===== src/rtl/axi_rr_arbiter.sv =====
// axi_rr_arbiter: round-robin AXI4-Lite arbiter, grant held for one whole read or write transaction
module axi_rr_arbiter #(
   parameter  int N_MST     = 2,
   localparam int WIDTH_MST = (N_MST > 1) ? $clog2(N_MST) : 1
) (
   input  logic                  clk_i,
   input  logic                  rst_i,
   input  logic [N_MST-1:0]      m_arvalid_i,
   output logic [N_MST-1:0]      m_aready_o,
   input  logic [32*N_MST-1:0]   m_araddr_i,
   output logic [N_MST-1:0]      m_rvalid_o,
   input  logic [N_MST-1:0]      m_rready_i,
   output logic [32*N_MST-1:0]   m_rdata_o,
   output logic [2*N_MST-1:0]    m_rresp_o,
   input  logic [N_MST-1:0]      m_awvalid_i,
   output logic [N_MST-1:0]      m_awready_o,
   input  logic [32*N_MST-1:0]   m_awaddr_i,
   input  logic [N_MST-1:0]      m_wvalid_i,
   output logic [N_MST-1:0]      m_wready_o,
   input  logic [32*N_MST-1:0]   m_wdata_i,
   input  logic [4*N_MST-1:0]    m_wstrb_i,
   output logic [N_MST-1:0]      m_bvalid_o,
   input  logic [N_MST-1:0]      m_bready_i,
   output logic [2*N_MST-1:0]    m_bresp_o,
   output logic                  s_arvalid_o,
   input  logic                  s_aready_i,
   output logic [31:0]           s_araddr_o,
   input  logic                  s_rvalid_i,
   output logic                  s_rready_o,
   input  logic [31:0]           s_rdata_i,
   input  logic [1:0]            s_rresp_i,
   output logic                  s_awvalid_o,
   input  logic                  s_awready_i,
   output logic [31:0]           s_awaddr_o,
   output logic                  s_wvalid_o,
   input  logic                  s_wready_i,
   output logic [31:0]           s_wdata_o,
   output logic [3:0]            s_wstrb_o,
   input  logic                  s_bvalid_i,
   output logic                  s_bready_o,
   input  logic [1:0]            s_bresp_i,
   output logic [N_MST-1:0]      grant_o
);
   typedef enum logic [2:0] {IDLE, AR, R, WR, B} state_t;
   state_t               state_q, state_d;
   logic [WIDTH_MST-1:0] grant_idx_q, grant_idx_d, last_q, last_d, pick, idx;
   logic                 aw_done_q, aw_done_d, w_done_q, w_done_d, aw_hs, w_hs;
   logic [N_MST-1:0]     req;
   logic [31:0]          g;
   assign req = m_arvalid_i | m_awvalid_i;
   assign g   = 32'(grant_idx_q);
   // scan from last+N down to last+1 so the nearest requester after last_q wins
   always_comb begin
      pick = '0;
      idx  = '0;
      for (int k = N_MST; k >= 1; k--) begin
         idx = WIDTH_MST'((int'(last_q) + k) % N_MST);
         if (req[idx]) pick = idx;
      end
   end
   always_comb begin
      state_d     = state_q;
      grant_idx_d = grant_idx_q;
      last_d      = last_q;
      aw_done_d   = aw_done_q;
      w_done_d    = w_done_q;
      aw_hs       = 1'b0;
      w_hs        = 1'b0;
      grant_o     = '0;
      m_aready_o  = '0;
      m_rvalid_o  = '0;
      m_rdata_o   = '0;
      m_rresp_o   = '0;
      m_awready_o = '0;
      m_wready_o  = '0;
      m_bvalid_o  = '0;
      m_bresp_o   = '0;
      s_arvalid_o = 1'b0;
      s_araddr_o  = '0;
      s_rready_o  = 1'b0;
      s_awvalid_o = 1'b0;
      s_awaddr_o  = '0;
      s_wvalid_o  = 1'b0;
      s_wdata_o   = '0;
      s_wstrb_o   = '0;
      s_bready_o  = 1'b0;
      case (state_q)
         IDLE: if (|req) begin
            grant_idx_d = pick;
            state_d     = m_arvalid_i[pick] ? AR : WR;
            aw_done_d   = 1'b0;
            w_done_d    = 1'b0;
         end
         AR: begin
            grant_o[grant_idx_q]    = 1'b1;
            s_arvalid_o             = m_arvalid_i[grant_idx_q];
            s_araddr_o              = m_araddr_i[g*32 +: 32];
            m_aready_o[grant_idx_q] = s_aready_i;
            if (s_aready_i & m_arvalid_i[grant_idx_q]) state_d = R;
         end
         R: begin
            grant_o[grant_idx_q]    = 1'b1;
            m_rvalid_o[grant_idx_q] = s_rvalid_i;
            m_rdata_o[g*32 +: 32]   = s_rdata_i;
            m_rresp_o[g*2 +: 2]     = s_rresp_i;
            s_rready_o              = m_rready_i[grant_idx_q];
            if (s_rvalid_i & m_rready_i[grant_idx_q]) begin
               last_d  = grant_idx_q;
               state_d = IDLE;
            end
         end
         WR: begin
            grant_o[grant_idx_q]     = 1'b1;
            s_awvalid_o              = m_awvalid_i[grant_idx_q] & ~aw_done_q;
            m_awready_o[grant_idx_q] = s_awready_i & ~aw_done_q;
            s_awaddr_o               = m_awaddr_i[g*32 +: 32];
            s_wvalid_o               = m_wvalid_i[grant_idx_q] & ~w_done_q;
            m_wready_o[grant_idx_q]  = s_wready_i & ~w_done_q;
            s_wdata_o                = m_wdata_i[g*32 +: 32];
            s_wstrb_o                = m_wstrb_i[g*4 +: 4];
            aw_hs                    = s_awvalid_o & s_awready_i;
            w_hs                     = s_wvalid_o & s_wready_i;
            aw_done_d                = aw_done_q | aw_hs;
            w_done_d                 = w_done_q | w_hs;
            if (aw_done_d & w_done_d) state_d = B;
         end
         B: begin
            grant_o[grant_idx_q]    = 1'b1;
            m_bvalid_o[grant_idx_q] = s_bvalid_i;
            m_bresp_o[g*2 +: 2]     = s_bresp_i;
            s_bready_o              = m_bready_i[grant_idx_q];
            if (s_bvalid_i & m_bready_i[grant_idx_q]) begin
               last_d  = grant_idx_q;
               state_d = IDLE;
            end
         end
         default: state_d = IDLE;
      endcase
   end
   always_ff @(posedge clk_i or negedge rst_i) begin
      if (!rst_i) begin
         state_q     <= IDLE;
         grant_idx_q <= '0;
         last_q      <= WIDTH_MST'(N_MST - 1);
         aw_done_q   <= 1'b0;
         w_done_q    <= 1'b0;
      end else begin
         state_q     <= state_d;
         grant_idx_q <= grant_idx_d;
         last_q      <= last_d;
         aw_done_q   <= aw_done_d;
         w_done_q    <= w_done_d;
      end
   end
endmodule

===== config.mk =====
export PLATFORM = ihp-sg13g2
export DESIGN_NAME = axi_rr_arbiter
export DESIGN_NICKNAME = d
export VERILOG_FILES = /design/src/rtl/axi_rr_arbiter.sv
export SDC_FILE = /design/constraint.sdc
export NUM_CORES = 1
export LEC_CHECK = 0
export BUFFER_PORTS_ARGS = -buffer_cell sg13g2_buf_2
export CORE_UTILIZATION = 32
export CTS_CLUSTER_SIZE = 7
export DETAILED_ROUTE_END_ITERATION = 12
export GPL_TIMING_DRIVEN = 0
export MAX_ROUTING_LAYER = Metal4
export PLACE_DENSITY = 0.92
export SYNTH_ARGS = -nofsm -noshare
export SYNTH_HDL_FRONTEND = slang
export SYNTH_SLANG_ARGS = --single-unit

===== constraint.sdc =====
create_clock -name clk_i -period 1 [get_ports clk_i]
set_clock_uncertainty 0.05 [all_clocks]
set_input_delay 0.05 -clock clk_i [delete_from_list [all_inputs] [get_ports clk_i]]
set_output_delay 0.05 -clock clk_i [all_outputs]
set_load 0.02 [all_outputs]

# Word-level counts from Yosys, hierarchy flattened
# Index checks and enable logic that the tools add are counted.
[totals] inputBits=253 reg_bits=7 out_inout_bits=189 wordCells=116
[op_classes] bitwise_logic=23 muxes=51 n_reduce_logical=10 shift=9 order_cmp=5 add_sub_neg=4 n_eq_ne=9
[ops] op="$shiftx 64x7->32" count=3
[ops] op="$mux 32" count=3
[ops] op="$shiftx 2x34->4" count=2
[ops] op="$and 64x64->64" count=1
[ops] op="$mux 64" count=1
[ops] op="$shift 32x34->64 const A" count=1
[ops] op="$shiftx 32x34->64" count=1
[ops] op="$neg 2->34" count=1
[ops] op="$neg 6->34" count=1
[ops] op="$shift 2x34->4 const A" count=1
[ops] op="$mux 1" count=27
[ops] op="$mux 3" count=5
[ops] op="$pmux 3 s5" count=1
[ops] op="$mux 2" count=7
[ops] op="$mux 4" count=3
[ops] op="$and 1x1->1" count=10
[ops] op="$and 2x2->2" count=5
[ops] op="$ne 2x2->1 const B" count=5
[ops] op="$and 4x4->4" count=2
[ops] op="$lt 1x2->1 const B" count=4
[ops] op="$shiftx 8x4->4" count=1
[ops] op="$eq 3x2->1 const B" count=2
[ops] op="$pmux 1 s2" count=3
[ops] op="$reduce_and 5->1" count=1
[ops] op="15 further kinds" count=20

# Logic depth before layout (Yosys ltp)
# Gate-level depths: netlist of run 1.
[logic_depth] depth_word=10 mapped_depth=6 ltp_nobuf=4

# Worst setup path after synthesis of run 1
# OpenSTA, ideal clock, no wires.
[synth_path] kind="reg-to-output" from="register state_q[1]" to="output port m_awready_o[0]" t_arrival_ns=0.889 setup_slack_ns=0.011 path_buffers=3 stages_incl_launch_ff=7 required_time_ns=0.900 cell_sequence="dfrbpq_1 -> buf_8 -> nor2b_2 -> nand2_1 -> buf_4 -> buf_8 -> nor4_1"
[synth_between] elab_chain_cells=2
[synth_lines] element="from (decl)" line="45" text="state_t state_q, state_d;"
[synth_lines] element="from (signal assigned)" line="148" text="state_q <= state_d;"
[synth_lines] element="$eq 3x2->1" line="87" text="case (state_q)"
[synth_lines] element="$mux 2" line="87"
[synth_lines] element="to (decl)" line="16" text="output logic [N_MST-1:0] m_awready_o,"
# Every way passes these cells.

# Final worst setup path of run 1
[layout_path] from="register state_q[2]" to="output port m_rdata_o[49]"
[layout_between] elab_chain_cells=2
[layout_lines] element="$eq 3x2->1" line="87"
[layout_lines] element="$mux 64" line="87"
[layout_lines] element="to (decl)" line="13" text="output logic [32*N_MST-1:0] m_rdata_o,"
# Every way passes these cells.

==> results.py, run 1 <==
metrics = {
    "route": {
        "dr_total_vias": 7036,
        "finalWirelength_mm": 46.2,
        "drtIter0Drc": 885,
        "detail-route-antenna-nets": 0,
        "drc_violations_left": 0,
        "wire_per_inst_um": 44.2,
        "route.detailed.vias_per_inst": 6.73,
        "drt-pass1-iter-count": 5,
    },
    "place": {
        "port-buffer-count": 441,
        "place.detailed.hpwl_mm": 24.9,
        "dpl-instance-area_sq_um": 9430,
        "placedCellCount": 991,
        "placer_congestion": 0.798,
    },
    "sta": {
        "count_of_final_setup_violators": 196,
        "worstMarginPinSlew_ps": 430,
        "report.final.hold_viol_count": 0,
        "finalCriticalPeriod_ps": 1400,
        "max_freq_mhz": 714,
        "drv_fanout": 0,
        "report.final.slew_viol_count": 0,
        "fin_crit_sh_pct": 140,
        "tightest_hold_margin_ps": 91.9,
        "headroom_to_the_max_slew_limit_pct": 82.9,
        "fin_ws_ps": -401,
        "setup_repair_after_global_routing_missed_its_margin": "yes",
    },
    "synthesis": {
        "yosys_warnings": 1,
        "netlist_top_cells_area": "sg13g2_and2_1 (31%), sg13g2_a21oi_1 (19%), sg13g2_nor2_1 (15%), sg13g2_dfrbpq_1 (6.7%), sg13g2_buf_16 (4.4%)",
        "synth-seq-area-share_pct": 6.69,
        "synth_area_per_cell_sq_um": 10.1,
        "synth_top_cell_by_area": "sg13g2_and2_1",
        "mappedNetlistArea_sq_um": 5130,
        "post-synth-top-area-fraction_pct": 30.8,
        "post_synth_num_cell_types": 31,
        "synth_seq_cells": 7,
        "syn_nets": 761,
        "netlist_instances": 508,
    },
    "layout": {
        "finalCoreUtilization_pct": 97.1,
        "num-nets-final": 1300,
        "finish.instance_area_sq_um": 15300,
        "finalNonFillerCells": 1046,
        "leading_cell_type_in_the_layout_fill_and_taps_excluded": "sg13g2_buf_2",
        "post_route_cells_drive_above_1_share_pct": 73.4,
        "area.growth.synth_to_final_pct": 198,
        "final_cell_mix": "sg13g2_buf_2 (311), sg13g2_buf_8 (173), sg13g2_and2_1 (133)",
        "antenna-diode-count": 0,
    },
    "power": {
        "power.net_switching_mw": 7.87,
        "clock_power_share_pct": 1.2,
        "sequentialPowerShare_pct": 3.5,
        "cellInternalPower_mw": 11.3,
        "vdd_ir_drop_max_uv": 16700,
        "total_leakage_power_nw": 363,
        "design_power_total_mw": 19.1,
        "switching_share_pct": 41.1,
        "power_per_cell_area_nw_per_um2": 1250,
        "p_comb_share_pct": 95.4,
    },
    "die": {
        "floorplan.rows": 33,
        "tapcell.inserted": 0,
        "die_height_um": 162,
        "dieWidth_um": 162,
        "floorplan.initialDensity_pct": 32.5,
        "ioPinCount": 442,
        "die-area_sq_um": 26100,
        "coreArea_sq_um": 15700,
    },
    "clocking": {
        "clock_slew_at_the_register_clock_pins_of_the_worst_setup_and_hold_paths_ps": 50,
        "clock-sinks": 7,
        "htree_levels": 1,
        "cts_buffers": 3,
        "root_buffer": "sg13g2_buf_4",
        "clk_path_buf_depth": 2,
        "insertion_delay_ps": 180,
        "cts_tree": "done",
        "postCtsHoldBufs": 0,
    },
    "global_routing": {
        "antenna_found_initial": 0,
        "grt_max_degree": 9,
        "grt_overflow_total": 0,
        "first_global_vias": 5794,
        "global_route_wire_length_before_repair_mm": 49.6,
        "grtUsageTotal_pct": 24.1,
    },
    "worst_setup_path": {
        "critPathRequiredTime_ps": 900,
        "critical_path_arrival_ps": 1300,
        "cp_common_cell": "sg13g2_buf_16",
        "crit_path_max_fanout": 8,
        "critPathLaunchType": "flop",
        "worstSetupEndpointType": "output port",
        "cpPeakStageDelay_ps": 220,
        "timing.setup.critical_path_class": "reg2out",
        "path_cells": "buf_16 -> nand2b_2 -> buf_2 -> nor2_2 -> buf_8 -> buf_16 -> buf_16 -> and2_2 -> buf_8",
        "crit_slowest_cell": "sg13g2_dfrbpq_2",
    },
    "job": {
        "maxCapViolations": 0,
    },
    "status": {
        "violations": "negative setup slack",
        "run_status": "finished, violations left",
    },
    "hold_path": {
        "holdCritPathClass": "in2async",
    },
}
[cells by family (layout without fill, tap and decap cells)]
family | after synthesis | in the layout | synth area share (%)
DFF | 7 | 7 | 6.69
muxes | 6 | 6 | 2.16
AOI/OAI and AO/OA | 117 | 117 | 21.2
and+or+nand+nor | 322 | 322 | 53.8
xor gates and xnor gates | 1 | 1 | 0.283
buffers and inverters | 55 | 593 | 15.9
[power groups by stage]
| stage | combinational, mW | sequential, mW | clock [mW] |
|---|---|---|---|
| 5_1_grt | 18.7 | 0.667 | 0.229 |
| 3_5_place_dp | 8.28 | 0.618 | 0 |
| 6_report | 18.3 | 0.665 | 0.221 |
| 4_1_cts | 13.3 | 0.626 | 0.189 |
| 3_3_place_gp | 7.76 | 0.614 | 0 |
| 2_1_floorplan | 5.11 | 0.603 | 0 |
[per-stage QoR]
step                setup slack, ps  setup TNS [ps]
floorplan                      11.1               0
global placement              -76.9            -971
detailed placement             -601          -64090
CTS                            -267          -35580
global route                   -464          -61080
finish                         -401          -53850
[final timing paths]
kind | start | to | slack (ps) | cells past startpoint
min | rst_i | grant_idx_q$_DFFE_PN0P_ | 90 | 1
max in group asynchronous | rst_i | state_q[1]$_DFFE_PN0P_ | 780 | 1
max reg2reg | state_q[2]$_DFFE_PN0P_ | state_q[1]$_DFFE_PN0P_ | -390 | 6
min reg2reg | last_q$_DFFE_PN1P_ | last_q$_DFFE_PN1P_ | 340 | 1
max | state_q[2]$_DFFE_PN0P_ | m_rdata_o[49] | -400 | 9
min in group clk_i | s_awready_i | aw_done_q$_DFFE_PN0P_ | 90 | 3
[Yosys cell counts (all sizes together)]
cell / n
nor4: 6
buf: 47
nor2: 109
nand2: 9
dfrbpq: 7
mux2: 6
inv: 8
and2: 174
nor2b: 5
nand2b: 3
a21oi: 108
nand3: 4
a221oi: 2
and3: 2
nor3: 7
xnor2: 1
or2: 2
a21o: 1
o21ai: 6
nand3b: 1
[flip-flops by register name (all words and copies together), names as in the netlist]
register     cells
grant_idx_q      1
aw_done_q        1
last_q           1
w_done_q         1
state_q          3
[layer usage]
| layer | vias to the layer above | GRT usage [%] | wire [um] |
|---|---|---|---|
| Metal3 | 927 | 24.7 | 17700 |
| Metal2 | 3388 | 44.3 | 20900 |
| Metal4 | 0 | 3.28 | 7610 |
| Metal5 | - | - | 0 |
| Metal1 | 2721 | - | - |
[critical path: cells and delay by family (launching register included)]
kind / cells / cell delay, ps
simple gates: 3 / 340
buf+inv: 6 / 550
flops: 1 / 220
[final cells by class]
cell class / instances / area, sq um
Multi-Input combinational cell: 446 / 4740
Clock inverter: 1 / 5.44
Inverter: 8 / 56.2
Clock buffer: 3 / 43.5
Timing Repair Buffer: 538 / 8670
Sequential cell: 7 / 350
Fill cell: 152 / 455
Buffer: 43 / 1430
[what timing repair did]
action,in CTS,in global routing
resized for setup,334,269
pin swaps,103,92
hold endpoints to repair,0,0
setup buffers,31,30
endpoints found under the setup margin,196,196
cloned,0,0
Power figures use the tool's default switching activity.
==> run 2: changes to the inputs <==
--- a/config.mk
+++ b/config.mk
@@ -6,6 +6,7 @@
 export NUM_CORES = 1
 export LEC_CHECK = 0
 export BUFFER_PORTS_ARGS = -buffer_cell sg13g2_buf_2
+export CORE_MARGIN = 20
 export CORE_UTILIZATION = 32
 export CTS_CLUSTER_SIZE = 7
 export DETAILED_ROUTE_END_ITERATION = 12
==> results.py, run 2 <==
metrics = {
    "place": {
        "port-buffer-count": 441,
        "placer_congestion": 0.847,
        "placedCellCount": 991,
        "place.detailed.hpwl_mm": 27.0,
    },
    "synthesis": {
        "synth-seq-area-share_pct": 6.69,
        "commonest_cells_in_the_netlist": "sg13g2_and2_1 (174), sg13g2_nor2_1 (107), sg13g2_a21oi_1 (106), sg13g2_buf_2 (15), sg13g2_buf_4 (11)",
        "mappedNetlistArea_sq_um": 5130,
        "ys.flop_type": "sg13g2_dfrbpq_1",
        "post_synth_num_cell_types": 31,
        "synth_area_per_cell_sq_um": 10.1,
        "synth_top_cell_by_area": "sg13g2_and2_1",
        "netlist_top_cells_area": "sg13g2_and2_1 (31%), sg13g2_a21oi_1 (19%), sg13g2_nor2_1 (15%), sg13g2_dfrbpq_1 (6.7%), sg13g2_buf_16 (4.4%)",
        "post-synth-top-area-fraction_pct": 30.8,
        "synth_most_common_cell": "sg13g2_and2_1",
        "netlist_instances": 508,
        "synth_seq_cells": 7,
        "yosys_warnings": 1,
        "syn_nets": 761,
    },
    "die": {
        "ioPinCount": 442,
        "floorplan.initialDensity_pct": 33.6,
        "die_height_um": 167,
        "floorplan.rows": 32,
        "dieWidth_um": 167,
    },
    "clocking": {
        "clk_path_buf_depth": 2,
        "root_buffer": "sg13g2_buf_4",
        "htree_levels": 1,
        "cts_buffers": 3,
        "clock-sinks": 7,
    },
    "global_routing": {
        "grt_max_degree": 9,
    },
    "status": {
        "stop_stage": "global routing",
        "run_status": "did not finish",
        "error_message": "[ERROR DPL-0038] Utilization greater than 100%, impossible to legalize",
    },
    "sta": {
        "timing.grt.repair.worst_endpoint": "m_rdata_o[45]",
        "timing.worst_endpoint.kind": "primary output",
    },
}
==> run 2: cell counts after synthesis <==
Identical to the previous run, type by type.
==> run 2: through the flow <==
step	instance area [sq um]	utilization [%]	hold WS (ps)	setup WS, ps
after floorplan	5130	-	97.0	11.1
after global placement	9130	59.8	203	-61.1
after detailed placement	9430	61.8	218	-612
after CTS	15000	98.4	33.3	-237
==> run 2: cell families after synthesis <==
family          synth area share (%)
flops                           6.69
xor+xnor                       0.283
buf+inv                         15.9
compound gates                  21.2
simple gates                    53.8
mux                             2.16
==> run 2: repair_timing <==
item,in CTS
setup endpoints to repair,196
setup buffers,47
hold buffers,0
pin swaps,157
resized for setup,530
==> run 3: changes to the inputs <==
--- a/config.mk
+++ b/config.mk
@@ -7,12 +7,10 @@
 export LEC_CHECK = 0
 export BUFFER_PORTS_ARGS = -buffer_cell sg13g2_buf_2
 export CORE_MARGIN = 20
-export CORE_UTILIZATION = 32
-export CTS_CLUSTER_SIZE = 7
+export CORE_UTILIZATION = 25
 export DETAILED_ROUTE_END_ITERATION = 12
 export GPL_TIMING_DRIVEN = 0
-export MAX_ROUTING_LAYER = Metal4
-export PLACE_DENSITY = 0.92
+export PLACE_DENSITY_LB_ADDON = 0.15
 export SYNTH_ARGS = -nofsm -noshare
 export SYNTH_HDL_FRONTEND = slang
 export SYNTH_SLANG_ARGS = --single-unit
==> constraint.sdc (replaced) <==
create_clock -name clk_i -period 1.3 [get_ports clk_i]
set_clock_uncertainty 0.05 [all_clocks]
set_input_delay 0.065 -clock clk_i [delete_from_list [all_inputs] [get_ports clk_i]]
set_output_delay 0.065 -clock clk_i [all_outputs]
set_load 0.02 [all_outputs]
==> results.py, run 3 (synthesized netlist as in run 1, its figures left out) <==
metrics = {
    "layout": {
        "area.growth.synth_to_final_pct": 96.4,
        "final.fill_count": 1321,
        "num-nets-final": 1250,
        "largest_register": "state_q",
        "antenna-diode-count": 0,
        "finish.instance_area_sq_um": 10100,
        "leading_cell_type_in_the_layout_fill_and_taps_excluded": "sg13g2_buf_2",
        "post_route_cells_drive_above_1_share_pct": 53.9,
        "finalCoreUtilization_pct": 50.5,
        "largest_register_ff_count": 3,
        "final_cell_mix": "sg13g2_buf_2 (450), sg13g2_and2_1 (174), sg13g2_a21oi_1 (106)",
    },
    "die": {
        "die-area_sq_um": 33600,
        "dieWidth_um": 183,
        "die_height_um": 183,
        "coreArea_sq_um": 19900,
        "floorplan.initialDensity_pct": 25.7,
        "floorplan.rows": 37,
        "tapcell.inserted": 0,
        "ioPinCount": 442,
    },
    "global_routing": {
        "first_global_vias": 4983,
        "grt_max_degree": 9,
        "global_route_wire_length_before_repair_mm": 40.0,
        "grt_overflow_total": 0,
        "antenna_found_initial": 0,
        "grtUsageTotal_pct": 10.9,
    },
    "route": {
        "dr_total_vias": 4907,
        "drc_violations_left": 0,
        "route.detailed.vias_per_inst": 4.93,
        "drt-pass1-iter-count": 5,
        "detail-route-antenna-nets": 0,
        "finalWirelength_mm": 29.1,
        "drtIter0Drc": 242,
        "wire_per_inst_um": 29.2,
    },
    "sta": {
        "max_freq_mhz": 814,
        "worstMarginPinSlew_ps": 274,
        "finalCriticalPeriod_ps": 1230,
        "finalSetupTns_ps": 0,
        "fin_crit_sh_pct": 94.5,
        "headroom_to_the_max_slew_limit_pct": 89.1,
        "drv_fanout": 0,
        "report.final.hold_viol_count": 0,
        "count_of_final_setup_violators": 0,
        "report.final.slew_viol_count": 0,
    },
    "status": {
        "run_status": "finished clean",
    },
    "clocking": {
        "postCtsHoldBufs": 0,
        "cts_buffers": 3,
        "htree_levels": 1,
        "clock-sinks": 7,
        "root_buffer": "sg13g2_buf_8",
        "insertion_delay_ps": 120,
        "clk_path_buf_depth": 2,
        "cts_tree": "done",
        "clock_slew_at_the_register_clock_pins_of_the_worst_setup_and_hold_paths_ps": 20,
    },
    "worst_setup_path": {
        "r2r_end": "state_q[1]$_DFFE_PN0P_",
        "critPathLaunchType": "flop",
        "critPathRequiredTime_ps": 1190,
        "timing.setup.critical_path_class": "reg2out",
        "crit_path_max_fanout": 8,
        "critical_path_arrival_ps": 1110,
        "reg2reg_from": "state_q[2]$_DFFE_PN0P_",
        "reg2regPathDepth": 6,
        "reg2reg_slack_ps": 220,
        "worstSetupEndpointType": "output port",
    },
    "hold_path": {
        "hold_end": "w_done_q$_DFFE_PN0P_",
        "min-delay-start": "s_wready_i",
        "min_path_cells": 3,
        "holdCritPathClass": "in2reg",
    },
    "power": {
        "vdd_ir_drop_max_uv": 10200,
        "total_leakage_power_nw": 694,
        "power_per_cell_area_nw_per_um2": 776,
    },
    "place": {
        "placer_congestion": 0.644,
        "place.detailed.hpwl_mm": 26.3,
        "dpl-instance-area_sq_um": 9430,
        "port-buffer-count": 441,
    },
    "job": {
        "maxCapViolations": 0,
    },
}
run 3: report_power, final:
part	total (mW)	switching [mW]	internal, mW
logic	7.10	3.66	3.44
registers	0.477	0.0516	0.425
clock network	0.238	0.0662	0.172
run 3: per-stage QoR:
step / power (mW) / hold WS [ps] / setup slack [ps] / instances
finish: 7.81 / 106 / 71.7 / 996
global route: 8.37 / 114 / -0.112 / 996
CTS: 7.56 / 100 / 0.556 / 996
detailed placement: 6.86 / 230 / -306 / 991
global placement: 6.59 / 228 / 233 / 949
floorplan: 4.39 / 112 / 296 / 508
run 3: repair_timing:
item                       CTS  global route
setup buffers                2             1
setup endpoints to repair  162           140
gates resized for setup     76            33
pin swaps                    8             4
run 3: critical path: stages (launching register included):
cell,delay (ps)
sg13g2_dfrbpq_1,180
sg13g2_buf_8,90
sg13g2_nor2b_2,110
sg13g2_nand2_1,60
sg13g2_buf_4,100
sg13g2_buf_16,90
sg13g2_buf_8,70
sg13g2_buf_2,110
sg13g2_nor2_1,80
sg13g2_buf_2,110
run 3: worst max-delay path by stage:
| stage | startpoint | end | slack, ps |
|---|---|---|---|
| 3_3_place_gp | grant_idx_q$_DFFE_PN0P_ | state_q[1]$_DFFE_PN0P_ | 230 |
| 3_5_place_dp | state_q[2]$_DFFE_PN0P_ | s_wdata_o[21] | -310 |
| 4_1_cts | grant_idx_q$_DFFE_PN0P_ | s_wdata_o[3] | 0.6 |
| 5_1_grt | grant_idx_q$_DFFE_PN0P_ | s_araddr_o[13] | -0.1 |
| 2_1_floorplan | state_q[1]$_DFFE_PN0P_ | m_awready_o[0] | 300 |
| 6_report | state_q[1]$_DFFE_PN0P_ | s_wstrb_o[2] | 70 |
run 3: per-layer routing:
metal	part of all wire (%)	global-route usage [%]	vias to the layer above	wire, um
Metal2	55	27.1	2207	15900
Metal4	1.9	0.175	0	558
Metal1	-	-	2625	-
Metal3	43	17.4	75	12700
Metal5	0	0	-	0
run 3: cell type report:
cell class	instances	area, sq um	area share [%]
buffer	45	748	7.43
timing repair buffer	486	4860	48.2
inverter	8	49.0	0.487
clock buffer	3	70.8	0.703
sequential	7	347	3.44
multi-input combinational	446	3990	39.6
clock inverter	1	5.44	0.0541
==> run 4: changes to the inputs <==
==> constraint.sdc (replaced) <==
create_clock -name clk_i -period 1.3 [get_ports clk_i]
set_clock_uncertainty 0.05 [all_clocks]
set_input_delay 0.065 -clock clk_i [delete_from_list [all_inputs] [get_ports clk_i]]
set_output_delay 0.065 -clock clk_i [all_outputs]
set_load 0.05 [all_outputs]
==> results.py, run 4 (synthesized netlist as in run 1, its figures left out) <==
metrics = {
    "die": {
        "die_height_um": 183,
        "floorplan.initialDensity_pct": 25.7,
        "ioPinCount": 442,
        "die-area_sq_um": 33600,
        "dieWidth_um": 183,
        "coreArea_sq_um": 19900,
        "tapcell.inserted": 0,
        "floorplan.rows": 37,
    },
    "global_routing": {
        "antenna_found_initial": 0,
        "grt_max_degree": 9,
        "global_route_wire_length_before_repair_mm": 43.2,
        "grtUsageTotal_pct": 11.7,
        "grt_overflow_total": 0,
        "first_global_vias": 5228,
    },
    "layout": {
        "final_cell_mix": "sg13g2_buf_2 (309), sg13g2_and2_1 (170), sg13g2_buf_8 (148)",
        "num-nets-final": 1251,
        "leading_cell_type_in_the_layout_fill_and_taps_excluded": "sg13g2_buf_2",
        "finalCoreUtilization_pct": 61.1,
        "antenna-diode-count": 0,
        "largest_register": "state_q",
        "largest_register_ff_count": 3,
        "post_route_cells_drive_above_1_share_pct": 62.3,
        "final.fill_count": 1101,
        "sequential_cell_area_sq_um": 347,
        "area.growth.synth_to_final_pct": 138,
        "multi_input_comb_area_sq_um": 4310,
    },
    "sta": {
        "max_freq_mhz": 783,
        "finalCriticalPeriod_ps": 1280,
        "count_of_final_setup_violators": 0,
        "report.final.slew_viol_count": 0,
        "report.final.hold_viol_count": 0,
        "worstMarginPinSlew_ps": 272,
        "fin_crit_sh_pct": 98.3,
        "headroom_to_the_max_slew_limit_pct": 89.1,
        "drv_fanout": 0,
        "fin_ws_ps": 22.6,
    },
    "clocking": {
        "cts_buffers": 3,
        "root_buffer": "sg13g2_buf_8",
        "cts_tree": "done",
        "clock_slew_at_the_register_clock_pins_of_the_worst_setup_and_hold_paths_ps": 20,
        "clock-sinks": 7,
        "insertion_delay_ps": 120,
        "clk_path_buf_depth": 2,
        "htree_levels": 1,
    },
    "worst_setup_path": {
        "worstSetupEndpointType": "output port",
        "reg2regPathDepth": 6,
        "reg2reg_slack_ps": 230,
        "reg2reg_from": "state_q[2]$_DFFE_PN0P_",
        "critPathLaunchType": "flop",
        "timing.setup.critical_path_class": "reg2out",
        "critPathRequiredTime_ps": 1190,
        "crit_path_max_fanout": 8,
        "cp-startpoint": "grant_idx_q$_DFFE_PN0P_",
        "critical_path_arrival_ps": 1160,
    },
    "power": {
        "design_power_total_mw": 11.8,
        "vdd_ir_drop_max_uv": 14500,
        "power_per_cell_area_nw_per_um2": 965,
        "total_leakage_power_nw": 646,
    },
    "job": {
        "maxCapViolations": 0,
    },
    "place": {
        "pre_cts_slack_ps": -346,
        "port-buffer-count": 441,
        "place.detailed.hpwl_mm": 26.3,
        "placer_congestion": 0.644,
    },
    "hold_path": {
        "holdCritPathClass": "in2reg",
        "min_path_cells": 3,
        "min-delay-start": "s_wready_i",
    },
    "route": {
        "drtIter0Drc": 237,
        "route.detailed.vias_per_inst": 5.08,
        "wire_per_inst_um": 31.4,
        "dr_total_vias": 5069,
        "detail-route-antenna-nets": 0,
        "finalWirelength_mm": 31.3,
        "drc_violations_left": 0,
        "drt-pass1-iter-count": 6,
    },
    "status": {
        "run_status": "finished clean",
    },
}
==> run 4: worst paths after layout <==
kind,to
worst max register to register,state_q[1]$_DFFE_PN0P_
worst max-delay path,s_awaddr_o[12]
worst min-delay path,w_done_q$_DFFE_PN0P_
worst min register to register,last_q$_DFFE_PN1P_
max in group asynchronous,last_q$_DFFE_PN1P_
min in group asynchronous,state_q[2]$_DFFE_PN0P_
==> run 4: cell type report <==
class	count	share of cell area, %
Multi-Input combinational cell	446	35.3
Buffer	46	6.24
Inverter	8	0.402
Timing Repair Buffer	486	54.5
Clock buffer	3	0.581
Sequential cell	7	2.84
Clock inverter	1	0.0447
==> run 4: repair_timing <==
action	in CTS	in global routing
pin swaps	8	9
hold buffers	0	0
setup endpoints to repair	174	150
gates resized for setup	366	85
setup buffers	2	1
==> run 4: power breakdown <==
part,switching (mW),internal (mW),total [mW]
Sequential,0.0528,0.425,0.478
Combinational,5.93,5.11,11.0
Clock,0.0686,0.172,0.241
==> run 4: through the flow <==
stage          cells  area, sq um  hold WS (ps)  TNS, ps
4_1_cts          996        11600           100     -352
3_5_place_dp     991         9430           230   -28550
3_3_place_gp     949         9130           228        0
2_1_floorplan    508         5130           112     -200
5_1_grt          997        12200           114    -45.6
6_report         997        12200           104        0
==> run 4: critical path: stages (launching register included) <==
cell,delay (ps)
sg13g2_dfrbpq_2,200
sg13g2_buf_16,80
sg13g2_buf_8,70
sg13g2_buf_8,80
sg13g2_buf_2,80
sg13g2_buf_4,110
sg13g2_and2_1,90
sg13g2_a21oi_1,50
sg13g2_nor2_1,120
sg13g2_buf_4,160
==> run 4: layer usage <==
layer | part of all wire [%] | wire [um] | global-route usage [%]
Metal3 | 42 | 13000 | 17.9
Metal4 | 2.1 | 670 | 0.242
Metal2 | 56 | 17600 | 30.1
Metal5 | 0.016 | 5 | 0
